**src/rtl/barrett_rr_sched_829.sv**
```systemverilog
// Round-robin shared Barrett reducer (q=829, mu=1264, k=10): NUM_REQ requesters
// feed a 3-stage pipeline whose results come back tagged with the requester index.
module barrett_rr_sched_829 #(
  parameter int NUM_REQ = 4,
  parameter int ID_W    = 2
) (
  input  logic                    clk,
  input  logic                    rst_n,
  input  logic [NUM_REQ-1:0]      req_valid,
  input  logic [NUM_REQ*19-1:0]   req_data,
  output logic [NUM_REQ-1:0]      req_ready,
  output logic                    rsp_valid,
  input  logic                    rsp_ready,
  output logic [ID_W-1:0]         rsp_id,
  output logic [9:0]              rsp_data,
  output logic [1:0]              occupancy
);

  localparam int unsigned N = NUM_REQ;

  logic [ID_W-1:0] ptr;
  logic [ID_W-1:0] grant_idx;
  logic            found;
  logic            stall;
  logic            accept;
  logic [18:0]     sel_data;

  logic            s1_valid;
  logic [18:0]     s1_x;
  logic [20:0]     s1_qh;
  logic [ID_W-1:0] s1_id;

  logic            s2_valid;
  logic [11:0]     s2_r;
  logic [ID_W-1:0] s2_id;

  logic [20:0]     s1_qh_d;
  logic [10:0]     s2_t;
  logic [20:0]     s2_tq;
  logic [20:0]     s2_r_full;
  logic [11:0]     s3_r1;
  logic [11:0]     s3_r2;
  logic [1:0]      occ_d;

  assign stall  = rsp_valid & ~rsp_ready;
  assign accept = |req_ready;

  // First valid requester at or after ptr, wrapping modulo NUM_REQ.
  always_comb begin
    found     = 1'b0;
    grant_idx = '0;
    for (int unsigned i = 0; i < N; i++) begin
      if (!found && req_valid[(32'(ptr) + i) % N]) begin
        found     = 1'b1;
        grant_idx = ID_W'((32'(ptr) + i) % N);
      end
    end
  end

  always_comb begin
    req_ready = '0;
    if (found && !stall) req_ready[grant_idx] = 1'b1;
  end

  always_comb begin
    sel_data = '0;
    for (int unsigned i = 0; i < N; i++) begin
      if (grant_idx == ID_W'(i)) sel_data = req_data[19*i +: 19];
    end
  end

  always_ff @(posedge clk or negedge rst_n) begin
    if (!rst_n) begin
      ptr <= '0;
    end else if (accept) begin
      ptr <= (32'(grant_idx) == N - 1) ? '0 : grant_idx + 1'b1;
    end
  end

  // Barrett datapath; estimate undershoots by at most 2q, so r < 3*829 fits 12 bits.
  always_comb begin
    s1_qh_d   = 21'(sel_data[18:10]) * 21'd1264;
    s2_t      = s1_qh[20:10];
    s2_tq     = 21'(s2_t) * 21'd829;
    s2_r_full = 21'(s1_x) - s2_tq;
    s3_r1     = (s2_r >= 12'd829) ? s2_r - 12'd829 : s2_r;
    s3_r2     = (s3_r1 >= 12'd829) ? s3_r1 - 12'd829 : s3_r1;
  end

  always_comb begin
    occ_d = 2'(accept) + 2'(s1_valid) + 2'(s2_valid);
  end

  always_ff @(posedge clk or negedge rst_n) begin
    if (!rst_n) begin
      s1_valid  <= 1'b0;
      s1_x      <= '0;
      s1_qh     <= '0;
      s1_id     <= '0;
      s2_valid  <= 1'b0;
      s2_r      <= '0;
      s2_id     <= '0;
      rsp_valid <= 1'b0;
      rsp_id    <= '0;
      rsp_data  <= '0;
      occupancy <= '0;
    end else if (!stall) begin
      s1_valid  <= accept;
      s1_x      <= sel_data;
      s1_qh     <= s1_qh_d;
      s1_id     <= grant_idx;
      s2_valid  <= s1_valid;
      s2_r      <= s2_r_full[11:0];
      s2_id     <= s1_id;
      rsp_valid <= s2_valid;
      rsp_id    <= s2_id;
      rsp_data  <= s3_r2[9:0];
      occupancy <= occ_d;
    end
  end

endmodule

```
**config.mk**
```make
export PLATFORM = asap7
export DESIGN_NAME = barrett_rr_sched_829
export DESIGN_NICKNAME = d
export VERILOG_FILES = /design/src/rtl/barrett_rr_sched_829.sv
export SDC_FILE = /design/constraint.sdc
export NUM_CORES = 1
export LEC_CHECK = 0
export BUFFER_PORTS_ARGS = -buffer_cell BUFx2_ASAP7_75t_R
export CORE_ASPECT_RATIO = 2
export CORE_MARGIN = 1
export CORE_UTILIZATION = 40
export CORNER = WC
export CTS_BUF_LIST = BUFx4_ASAP7_75t_R
export DETAILED_ROUTE_END_ITERATION = 7
export PLACE_DENSITY = 0.6
export SLEW_MARGIN = 30
export SYNTH_ARGS = -nofsm -noshare
export SYNTH_HDL_FRONTEND = slang
export SYNTH_SLANG_ARGS = --single-unit
```
**constraint.sdc**
```tcl
# times in ps, capacitances in fF
create_clock -name clk -period 1360 [get_ports clk]
set_clock_uncertainty 10 [all_clocks]
set_input_delay 136 -clock clk [delete_from_list [all_inputs] [get_ports clk]]
set_output_delay 136 -clock clk [all_outputs]
set_load 10 [all_outputs]
```
==> metrics.csv, run 1 <==
stage,metric,value,unit
cts,cts bufs inserted,9,
global_route,first-pass GRT wire length,3140,um
synthesis,Syn Inst Count,721,
cts,H-tree levels,3,
setup_path,"Arr. time, crit path",1287,ps
routing,1st-iter DRT viols,201,
cts,clk buf depth,2,
synthesis,Synth cell types,38,
global_route,Total GRT Usage,8.16,%
layout,antenna cells,0,
cts,Hold Buf Count CTS,0,
cts,setup repair bufs after CTS,0,
layout,"Core Util, Final",47.0,%
timing,setup violators final,0,
flow_run,max_cap viols,0,
die,initial core utilization,40.8,%
run_status,status,finished clean,
layout,Layout area overhead,15.2,%
synthesis,top-area cell type share of the netlist area,22.6,%
routing,DRC Markers,0,
synthesis,Main synth FF type,DFFASRHQNx1,
layout,"commonest non-fill, non-tap cell in the layout",BUFx2,
synthesis,sequential share of the synthesized area,22.6,%
timing,Slew Limit Fails,0,
routing,DRT Pass-1 Iters,4,
setup_path,endpoint class of the critical path,register,
timing,final hold vios,0,
cts,"Gates resized, CTS repair",0,
layout,Fillers,1248,
timing,maximum clock frequency,0.813,GHz
timing,Max-slew headroom,31.1,%
layout,"commonest non-fill, non-tap cells in the layout","BUFx2 (115), INVx1 (85), AO21x1 (60)",
layout,Total Nets Final,996,
routing,Routed wire per std cell,1.91,um
cts,root buf cell,BUFx4,
cts,CTS tree,done,
synthesis,#FFs+latches synth,57,
timing,RSZ-0062 raised after global routing,false,
die,Die Height,23.9,um
routing,Total Wirelength,1970,um
cts,"Clk Latency, worst-skew pair",97,ps
die,I/O pin count,102,
synthesis,"top cells by area, synth","DFFASRHQNx1 (23%), FAx1 (9.8%), XNOR2x2 (9.2%)",
global_route,vias in the first global route,6538,
timing,TNS Setup,0,ps
die,Die Footprint,309,sq um
die,Die W,12.9,um
layout,post-route cell area,110,sq um
place,post-placement cell area,108,sq um
place,GP Congestion,0.557,
global_route,grt total ovfl,0,
synthesis,mean area per synthesized cell,0.133,sq um
layout,proportion of layout cells with a drive suffix above 1,45.8,%
synthesis,asr flop ratio synth,100,%
cts,Worst-path clk slew,36,ps
setup_path,startpoint types,register,
setup_path,CP Max Fanout,17,
die,Core ar.,234,sq um
timing,period utilization,90.5,%
cts,clock tree sinks,57,
synthesis,Yosys top cell by area,DFFASRHQNx1,
synthesis,Yosys Warn Count,1,
worst_hold_path,worst min-delay path class,input port to async pin,
place,detailed placement HPWL,1680,um
setup_path,kind of critical path,register to register,
routing,via count,6508,
timing,Worst-Margin Slew,220,ps
routing,vias per cell,6.31,
synthesis,Synth Cell Area,95.6,sq um
die,row count,80,
global_route,pin count of the biggest net entering global routing,32,
routing,post-route ant nets,0,
place,count of input and output buffers,101,
setup_path,CP required,1417,ps
timing,time the worst path needs with I/O delays and setup,1231,ps
sequential cells by signal, summed over array words and instances (netlist names):
| name | count |
|---|---|
| s1_x | 12 |
| s2_r | 12 |
| rsp_data | 10 |
| s1_qh | 10 |
| occupancy | 2 |
| ptr | 2 |
| rsp_id | 2 |
| s1_id | 2 |
| s2_id | 2 |
| rsp_valid | 1 |
| s1_valid | 1 |
| s2_valid | 1 |
synth_stat cells (all sizes together) (21+ instances only):
master and n:
OA21 27, NOR2 47, NAND2 37, INV 87, XNOR2 55, DFFASRHQN 57, MAJ 21, BUF 41
OA211 29, AO21 60, AND2 49, XOR2 31, FA 46
through the flow:
stage	setup slack, ps	hold slack [ps]	cells
after CTS	128	34.2	1030
after global placement	94.9	73.7	1014
after global routing	73.9	29.4	1032
after detailed placement	78.5	73.7	1014
final	129	36.2	1032
after floorplan	61.8	70.7	777
routing by layer:
metal	vias up	global-route usage, %	wire, um	part of all wire (%)
M5	0	3.02	74	3.7
M3	244	20.3	1210	61
M7	-	0	0	0
M6	0	0	0	0
M1	2553	-	-	-
M4	49	2.44	129	6.5
M2	3662	13.2	560	28
final cells by class:
type	count	area, sq um	area share [%]
inverter	87	3.83	3.48
clock buffer	9	0.919	0.834
tap	160	4.67	4.23
tie	57	2.49	2.26
clock inverter	7	0.860	0.781
multi-input combinational	535	66.8	60.6
timing repair buffer	120	9.00	8.16
sequential	57	21.6	19.6
worst paths after layout:
check,slack [ps],endpoint,cells past startpoint,start
hold reg to reg,73,rsp_data[8]$_DFFE_PN0N_,1,rsp_data[8]$_DFFE_PN0N_
setup / recovery,129,s1_qh[19]$_DFFE_PN0N_,18,ptr[1]$_DFFE_PN0P_
max in group asynchronous,1111,s2_r[11]$_DFFE_PN0N_,4,rst_n
hold / removal,36,s1_x[6]$_DFFE_PN0N_,1,rst_n
setup reg to reg,129,s1_qh[19]$_DFFE_PN0N_,18,ptr[1]$_DFFE_PN0P_
min in group clk,73,rsp_data[8]$_DFFE_PN0N_,1,rsp_data[8]$_DFFE_PN0N_
critical path, cell delays in order (launching register included):
cell and delay, ps:
DFFASRHQNx1 127, OAI21x1 23, AO221x1 42, BUFx2 58
OA21x2 78, AND2x2 46, OA22x2 75, FAx1 122
XOR2x2 67, FAx1 97, INVx1 31, FAx1 97
XNOR2x2 67, OR2x2 42, OR3x1 54, INVx1 17
AND5x1 63, AO221x1 41, OA211x2 38
cell families (layout without fill, tap and decap cells):
group | after synthesis | count (layout) | share of synthesized area (%)
DFF | 57 | 57 | 22.6
xor gates and xnor gates | 86 | 86 | 14.4
adders and majority gates | 67 | 67 | 12.7
AOI/OAI and AO/OA | 196 | 196 | 25.2
and+or+nand+nor | 186 | 186 | 17.5
buffers and inverters | 128 | 223 | 7.49
other | 1 | 57 | 0.0457
Power of run 1 is left out: the tool's default activity adds up to more than one toggle a clock period on the data nets, which glitch-free logic cannot reach.
==> run 2, diff against run 1 <==
--- a/config.mk
+++ b/config.mk
@@ -8,11 +8,11 @@
 export BUFFER_PORTS_ARGS = -buffer_cell BUFx2_ASAP7_75t_R
 export CORE_ASPECT_RATIO = 2
 export CORE_MARGIN = 1
-export CORE_UTILIZATION = 40
+export CORE_UTILIZATION = 45
 export CORNER = WC
 export CTS_BUF_LIST = BUFx4_ASAP7_75t_R
 export DETAILED_ROUTE_END_ITERATION = 7
-export PLACE_DENSITY = 0.6
+export PLACE_DENSITY = 0.66
 export SLEW_MARGIN = 30
 export SYNTH_ARGS = -nofsm -noshare
 export SYNTH_HDL_FRONTEND = slang
==> run 2 against run 1 <==
Net effect: setup slack worse by 22 ps; critical path depth unchanged; largest cell class unchanged; critical path type unchanged; worst hold slack better by 9.3 ps; maximum frequency down 1.7%; via count down 0.35%.
==> metrics.csv, run 2 (synthesis gave the netlist of run 1 again) <==
stage,metric,value,unit,change
run_status,status,finished clean,,unchanged
setup_path,kind of critical path,register to register,,unchanged
global_route,grt M3 use,16.8,%,was 20.3%
timing,time the worst path needs with I/O delays and setup,1252,ps,was 1231 ps
cts,setup repair bufs after CTS,0,,unchanged
layout,Total Nets Final,992,,was 996
layout,Regs by FF count,"s1_x: 12 flops, s2_r: 12 flops",,unchanged
global_route,vias in the first global route,6353,,was 6538
die,Die W,12.3,um,was 12.9 um
cts,Worst-path clk slew,37,ps,was 36 ps
cts,"Gates resized, CTS repair",0,,unchanged
routing,1st-iter DRT viols,122,,was 201
place,detailed placement HPWL,1420,um,was 1680 um
die,Core ar.,211,sq um,was 234 sq um
timing,final hold vios,0,,unchanged
setup_path,worst setup path end,s1_qh[19]$_DFFE_PN0N_,,unchanged
global_route,Total GRT Usage,7.72,%,was 8.16%
routing,DRC Markers,0,,unchanged
setup_path,"Arr. time, crit path",1306,ps,was 1287 ps
setup_path,Critical Path Start,ptr[1]$_DFFE_PN0P_,,unchanged
layout,proportion of layout cells with a drive suffix above 1,45.5,%,was 45.8%
global_route,M2 Use GR,16.1,%,was 13.2%
routing,Routed wire per std cell,1.68,um,was 1.91 um
setup_path,startpoint types,register,,unchanged
timing,maximum clock frequency,0.798,GHz,was 0.813 GHz
routing,vias per cell,6.36,,was 6.31
layout,"commonest non-fill, non-tap cells in the layout","BUFx2 (112), INVx1 (85), AO21x1 (60)",,"was BUFx2 (115), INVx1 (85), AO21x1 (60)"
die,Die Height,22.6,um,was 23.9 um
timing,setup violators final,0,,unchanged
setup_path,CP required,1413,ps,was 1417 ps
setup_path,r2r setup slk,108,ps,was 129 ps
setup_path,reg2reg end,s1_qh[19]$_DFFE_PN0N_,,unchanged
layout,Layout area overhead,14.6,%,was 15.2%
die,row count,76,,was 80
setup_path,endpoint class of the critical path,register,,unchanged
timing,Slew Limit Fails,0,,unchanged
routing,post-route ant nets,0,,unchanged
global_route,busiest grt layer,M3,,unchanged
cts,clk buf depth,2,,unchanged
cts,Hold Buf Count CTS,0,,unchanged
global_route,M4 Usage GRT,3.19,%,was 2.44%
cts,cts bufs inserted,9,,unchanged
cts,"Clk Latency, worst-skew pair",93,ps,was 97 ps
flow_run,max_cap viols,0,,unchanged
timing,Worst-Margin Slew,195,ps,was 220 ps
routing,via count,6485,,was 6508
cts,root buf cell,BUFx4,,unchanged
die,I/O pin count,102,,unchanged
layout,Fillers,1186,,was 1248
routing,DRT Pass-1 Iters,4,,unchanged
timing,RSZ-0062 raised after global routing,false,,unchanged
routing,Total Wirelength,1710,um,was 1970 um
timing,Max-slew headroom,39.0,%,was 31.1%
global_route,first-pass GRT wire length,2890,um,was 3140 um
layout,antenna cells,0,,unchanged
die,initial core utilization,45.4,%,was 40.8%
setup_path,CP Max Fanout,18,,was 17
timing,period utilization,92.1,%,was 90.5%
place,GP Congestion,0.541,,was 0.557
die,Die Footprint,278,sq um,was 309 sq um
place,count of input and output buffers,101,,unchanged
timing,TNS Setup,0,ps,unchanged
global_route,pin count of the biggest net entering global routing,69,,was 32
global_route,grt total ovfl,0,,unchanged
cts,H-tree levels,3,,unchanged
worst_hold_path,worst min-delay path class,input port to async pin,,unchanged
setup_path,r2r startpoint,ptr[1]$_DFFE_PN0P_,,unchanged
cts,CTS tree,done,,unchanged
cts,clock tree sinks,57,,unchanged
setup_path,Worst Reg-to-Reg Cells,18,,unchanged
layout,"commonest non-fill, non-tap cell in the layout",BUFx2,,unchanged
[run 2: area by class of cell]
cell class | count | area, sq um | area share [%]
clock buffer | 9 | 0.919 | 0.838
tie | 57 | 2.49 | 2.27
timing repair buffer | 116 | 8.66 | 7.90
inverter | 87 | 3.83 | 3.50
sequential | 57 | 21.6 | 19.7
multi-input combinational | 535 | 66.8 | 60.9
clock inverter | 7 | 0.860 | 0.785
tap | 152 | 4.43 | 4.04
[run 2: how the worst min path moves through the flow]
stage / from / end / slack [ps]
final: rst_n / rsp_data[9]$_DFFE_PN0N_ / 45
after global routing: rst_n / rsp_data[9]$_DFFE_PN0N_ / 47
after CTS: rst_n / rsp_data[9]$_DFFE_PN0N_ / 50
after detailed placement: rsp_data[9]$_DFFE_PN0N_ / rsp_data[9]$_DFFE_PN0N_ / 75
after global placement: rsp_data[8]$_DFFE_PN0N_ / rsp_data[8]$_DFFE_PN0N_ / 74
after floorplan: rsp_data[8]$_DFFE_PN0N_ / rsp_data[8]$_DFFE_PN0N_ / 71
[run 2: worst max-delay path, cell delays in order (launching register included)]
cell and delay, ps:
DFFASRHQNx1 131, OAI21x1 23, AO221x1 90, OAI21x1 103
AO211x2 56, NAND2x1 58, INVx1 72, FAx1 110
NOR2x1 49, FAx1 60, INVx1 27, FAx1 134
XOR2x2 72, INVx1 14, OR3x1 48, INVx1 17
AND5x1 65, AO221x1 42, OA211x2 38
[run 2: per-layer routing]
layer	part of all wire [%]	wire length, um
M5	1.6	27
M4	8.7	148
M3	53	910
M6	0	0
M2	36	624
M7	0	0
[run 2: metrics by stage]
step / worst slack, ps / utilization (%) / instance area, sq um / hold slack (ps) / instances
2_1_floorplan: 61.8 / - / 98.1 / 70.7 / 777
3_3_place_gp: 87.8 / 51.1 / 108 / 74.3 / 1002
3_5_place_dp: 60.2 / 51.1 / 108 / 75.2 / 1002
4_1_cts: 105 / 51.9 / 109 / 49.9 / 1018
5_1_grt: 49.1 / 52.1 / 110 / 46.5 / 1020
6_report: 108 / 52.1 / 110 / 45.5 / 1020
Power of run 2 is left out for the same reason.
==> run 3, diff against run 2 <==
--- a/config.mk
+++ b/config.mk
@@ -12,7 +12,7 @@
 export CORNER = WC
 export CTS_BUF_LIST = BUFx4_ASAP7_75t_R
 export DETAILED_ROUTE_END_ITERATION = 7
-export PLACE_DENSITY = 0.66
+export PLACE_DENSITY = 0.67
 export SLEW_MARGIN = 30
 export SYNTH_ARGS = -nofsm -noshare
 export SYNTH_HDL_FRONTEND = slang
==> run 3 against run 2 <==
Net effect: first-iteration DRC count fell by 3.3%; worst hold slack gained 1.9 ps; global-route usage barely moved; via count rose by 0.46%; setup slack got worse by 2.2 ps; critical endpoint unchanged; largest cell class unchanged; highest routed layer unchanged.
==> metrics.csv, run 3 (synthesis gave the netlist of run 1 again) <==
stage,metric,value,unit,change
run_status,status,finished clean,,unchanged
routing,Total Wirelength,1700,um,was 1710 um
setup_path,r2r setup slk,105,ps,was 108 ps
die,Core ar.,211,sq um,unchanged
setup_path,reg2reg end,s1_qh[19]$_DFFE_PN0N_,,unchanged
cts,setup repair bufs after CTS,0,,unchanged
cts,"Gates resized, CTS repair",0,,unchanged
setup_path,Critical Path Max Stage Delay,134,ps,about the same
timing,Worst-Margin Slew,206,ps,was 195 ps
flow_run,max_cap viols,0,,unchanged
layout,"commonest non-fill, non-tap cell in the layout",BUFx2,,unchanged
setup_path,CP max stage cell,FAx1,,unchanged
setup_path,kind of critical path,register to register,,unchanged
layout,Regs by FF count,"s1_x: 12 flops, s2_r: 12 flops",,unchanged
global_route,vias in the first global route,6445,,was 6353
setup_path,"Buf+Inv Stages, Crit Path",4,,unchanged
timing,TNS Setup,0,ps,unchanged
global_route,grt total ovfl,0,,unchanged
timing,maximum clock frequency,0.797,GHz,was 0.798 GHz
setup_path,"most used cell, CP",INVx1,,unchanged
die,Die W,12.3,um,unchanged
timing,Max-slew headroom,35.5,%,was 39.0%
layout,"commonest non-fill, non-tap cells in the layout","BUFx2 (113), INVx1 (85), AO21x1 (60)",,"was BUFx2 (112), INVx1 (85), AO21x1 (60)"
timing,RSZ-0062 raised after global routing,false,,unchanged
timing,time the worst path needs with I/O delays and setup,1255,ps,was 1252 ps
die,Die Height,22.6,um,unchanged
place,count of input and output buffers,101,,unchanged
global_route,Total GRT Usage,7.69,%,was 7.72%
cts,root buf cell,BUFx4,,unchanged
timing,Slew Limit Fails,0,,unchanged
global_route,pin count of the biggest net entering global routing,72,,was 69
die,row count,76,,unchanged
layout,proportion of layout cells with a drive suffix above 1,45.7,%,was 45.5%
routing,via count,6515,,was 6485
timing,period utilization,92.3,%,was 92.1%
setup_path,Worst Reg-to-Reg Cells,18,,unchanged
setup_path,"CP delay by family, top",compound AO/OA/AOI/OAI gates,,unchanged
setup_path,startpoint types,register,,unchanged
routing,vias per cell,6.37,,was 6.36
die,initial core utilization,45.4,%,unchanged
routing,DRT Pass-1 Iters,3,,was 4
cts,CTS tree,done,,unchanged
cts,clk buf depth,2,,unchanged
die,I/O pin count,102,,unchanged
cts,Hold Buf Count CTS,0,,unchanged
layout,Total Nets Final,995,,was 992
setup_path,crit-path cells,OAI21x1 -> AO221x1 -> OAI21x1 -> AO211x2 -> NAND2x1 -> INVx1 -> FAx1 -> NOR2x1 -> FAx1 -> INVx1 -> FAx1 -> XOR2x2 -> INVx1 -> OR3x1 -> INVx1 -> AND5x1 -> AO221x1 -> OA211x2,,unchanged
setup_path,CP required,1413,ps,about the same
die,Die Footprint,278,sq um,unchanged
setup_path,"Arr. time, crit path",1307,ps,was 1306 ps
layout,Fillers,1162,,was 1186
layout,Layout area overhead,15.0,%,was 14.6%
setup_path,endpoint class of the critical path,register,,unchanged
timing,setup violators final,0,,unchanged
setup_path,CP Max Fanout,18,,unchanged
cts,clock tree sinks,57,,unchanged
cts,H-tree levels,3,,unchanged
routing,post-route ant nets,0,,unchanged
routing,DRC Markers,0,,unchanged
cts,"Clk Latency, worst-skew pair",91,ps,was 93 ps
place,GP Congestion,0.543,,was 0.541
routing,Routed wire per std cell,1.66,um,was 1.68 um
worst_hold_path,worst min-delay path class,input port to async pin,,unchanged
cts,Worst-path clk slew,32,ps,was 37 ps
timing,final hold vios,0,,unchanged
setup_path,r2r startpoint,ptr[1]$_DFFE_PN0P_,,unchanged
global_route,first-pass GRT wire length,2890,um,about the same
place,detailed placement HPWL,1410,um,was 1420 um
routing,1st-iter DRT viols,118,,was 122
cts,cts bufs inserted,9,,unchanged
layout,antenna cells,0,,unchanged
==> run 3: how the worst max path moves through the flow <==
stage	endpoint	depth (start not counted)	from	slack (ps)
5_1_grt	s1_qh[19]$_DFFE_PN0N_	18	ptr[1]$_DFFE_PN0P_	39
4_1_cts	s1_qh[19]$_DFFE_PN0N_	18	ptr[1]$_DFFE_PN0P_	99
3_5_place_dp	s1_qh[19]$_DFFE_PN0N_	19	req_valid[1]	54
3_3_place_gp	s1_qh[19]$_DFFE_PN0N_	19	req_valid[1]	92
6_report	s1_qh[19]$_DFFE_PN0N_	18	ptr[1]$_DFFE_PN0P_	105
2_1_floorplan	s1_qh[19]$_DFFE_PN0N_	20	req_valid[3]	62
==> run 3: metal layers <==
layer / wire (um) / up-vias / global-route usage, % / share of wire (%)
M1: - / 2550 / - / -
M2: 620 / 3667 / 16.2 / 36
M3: 902 / 253 / 16.5 / 53
M4: 146 / 45 / 3.22 / 8.6
M5: 31 / 0 / 1.39 / 1.8
M6: 0 / 0 / 0 / 0
M7: 0 / - / 0 / 0
==> run 3: area by class of cell <==
| class | count | area, sq um | share of cell area (%) |
|---|---|---|---|
| clock buffers | 9 | 0.919 | 0.836 |
| clock inverters | 7 | 0.452 | 0.411 |
| inverters | 87 | 3.83 | 3.49 |
| multi-input cells | 535 | 66.8 | 60.8 |
| flip-flops and latches | 57 | 21.6 | 19.7 |
| well taps | 152 | 4.43 | 4.03 |
| tie cells | 57 | 2.49 | 2.27 |
| repair buffers | 119 | 9.37 | 8.53 |
==> run 3: per-stage QoR <==
step	utilization (%)	cells	hold slack, ps	setup WS (ps)	area, sq um
after floorplan	-	777	70.7	61.8	98.1
after global placement	51.1	1003	73.6	92.0	108
after detailed placement	51.1	1003	74.5	54.0	108
after CTS	51.8	1019	48.1	99.5	109
after global routing	52.2	1023	46.7	38.9	110
final	52.2	1023	47.4	105	110
==> run 3: worst reg2reg max path: cells and delay by family, from the launching register on <==
family / cells / stage delay, ps
simple gates: 4 / 222
xor+xnor: 1 / 73
fa+ha+maj: 3 / 308
compound gates: 6 / 355
buf+inv: 4 / 132
flops: 1 / 129
Power of run 3 is left out for the same reason.
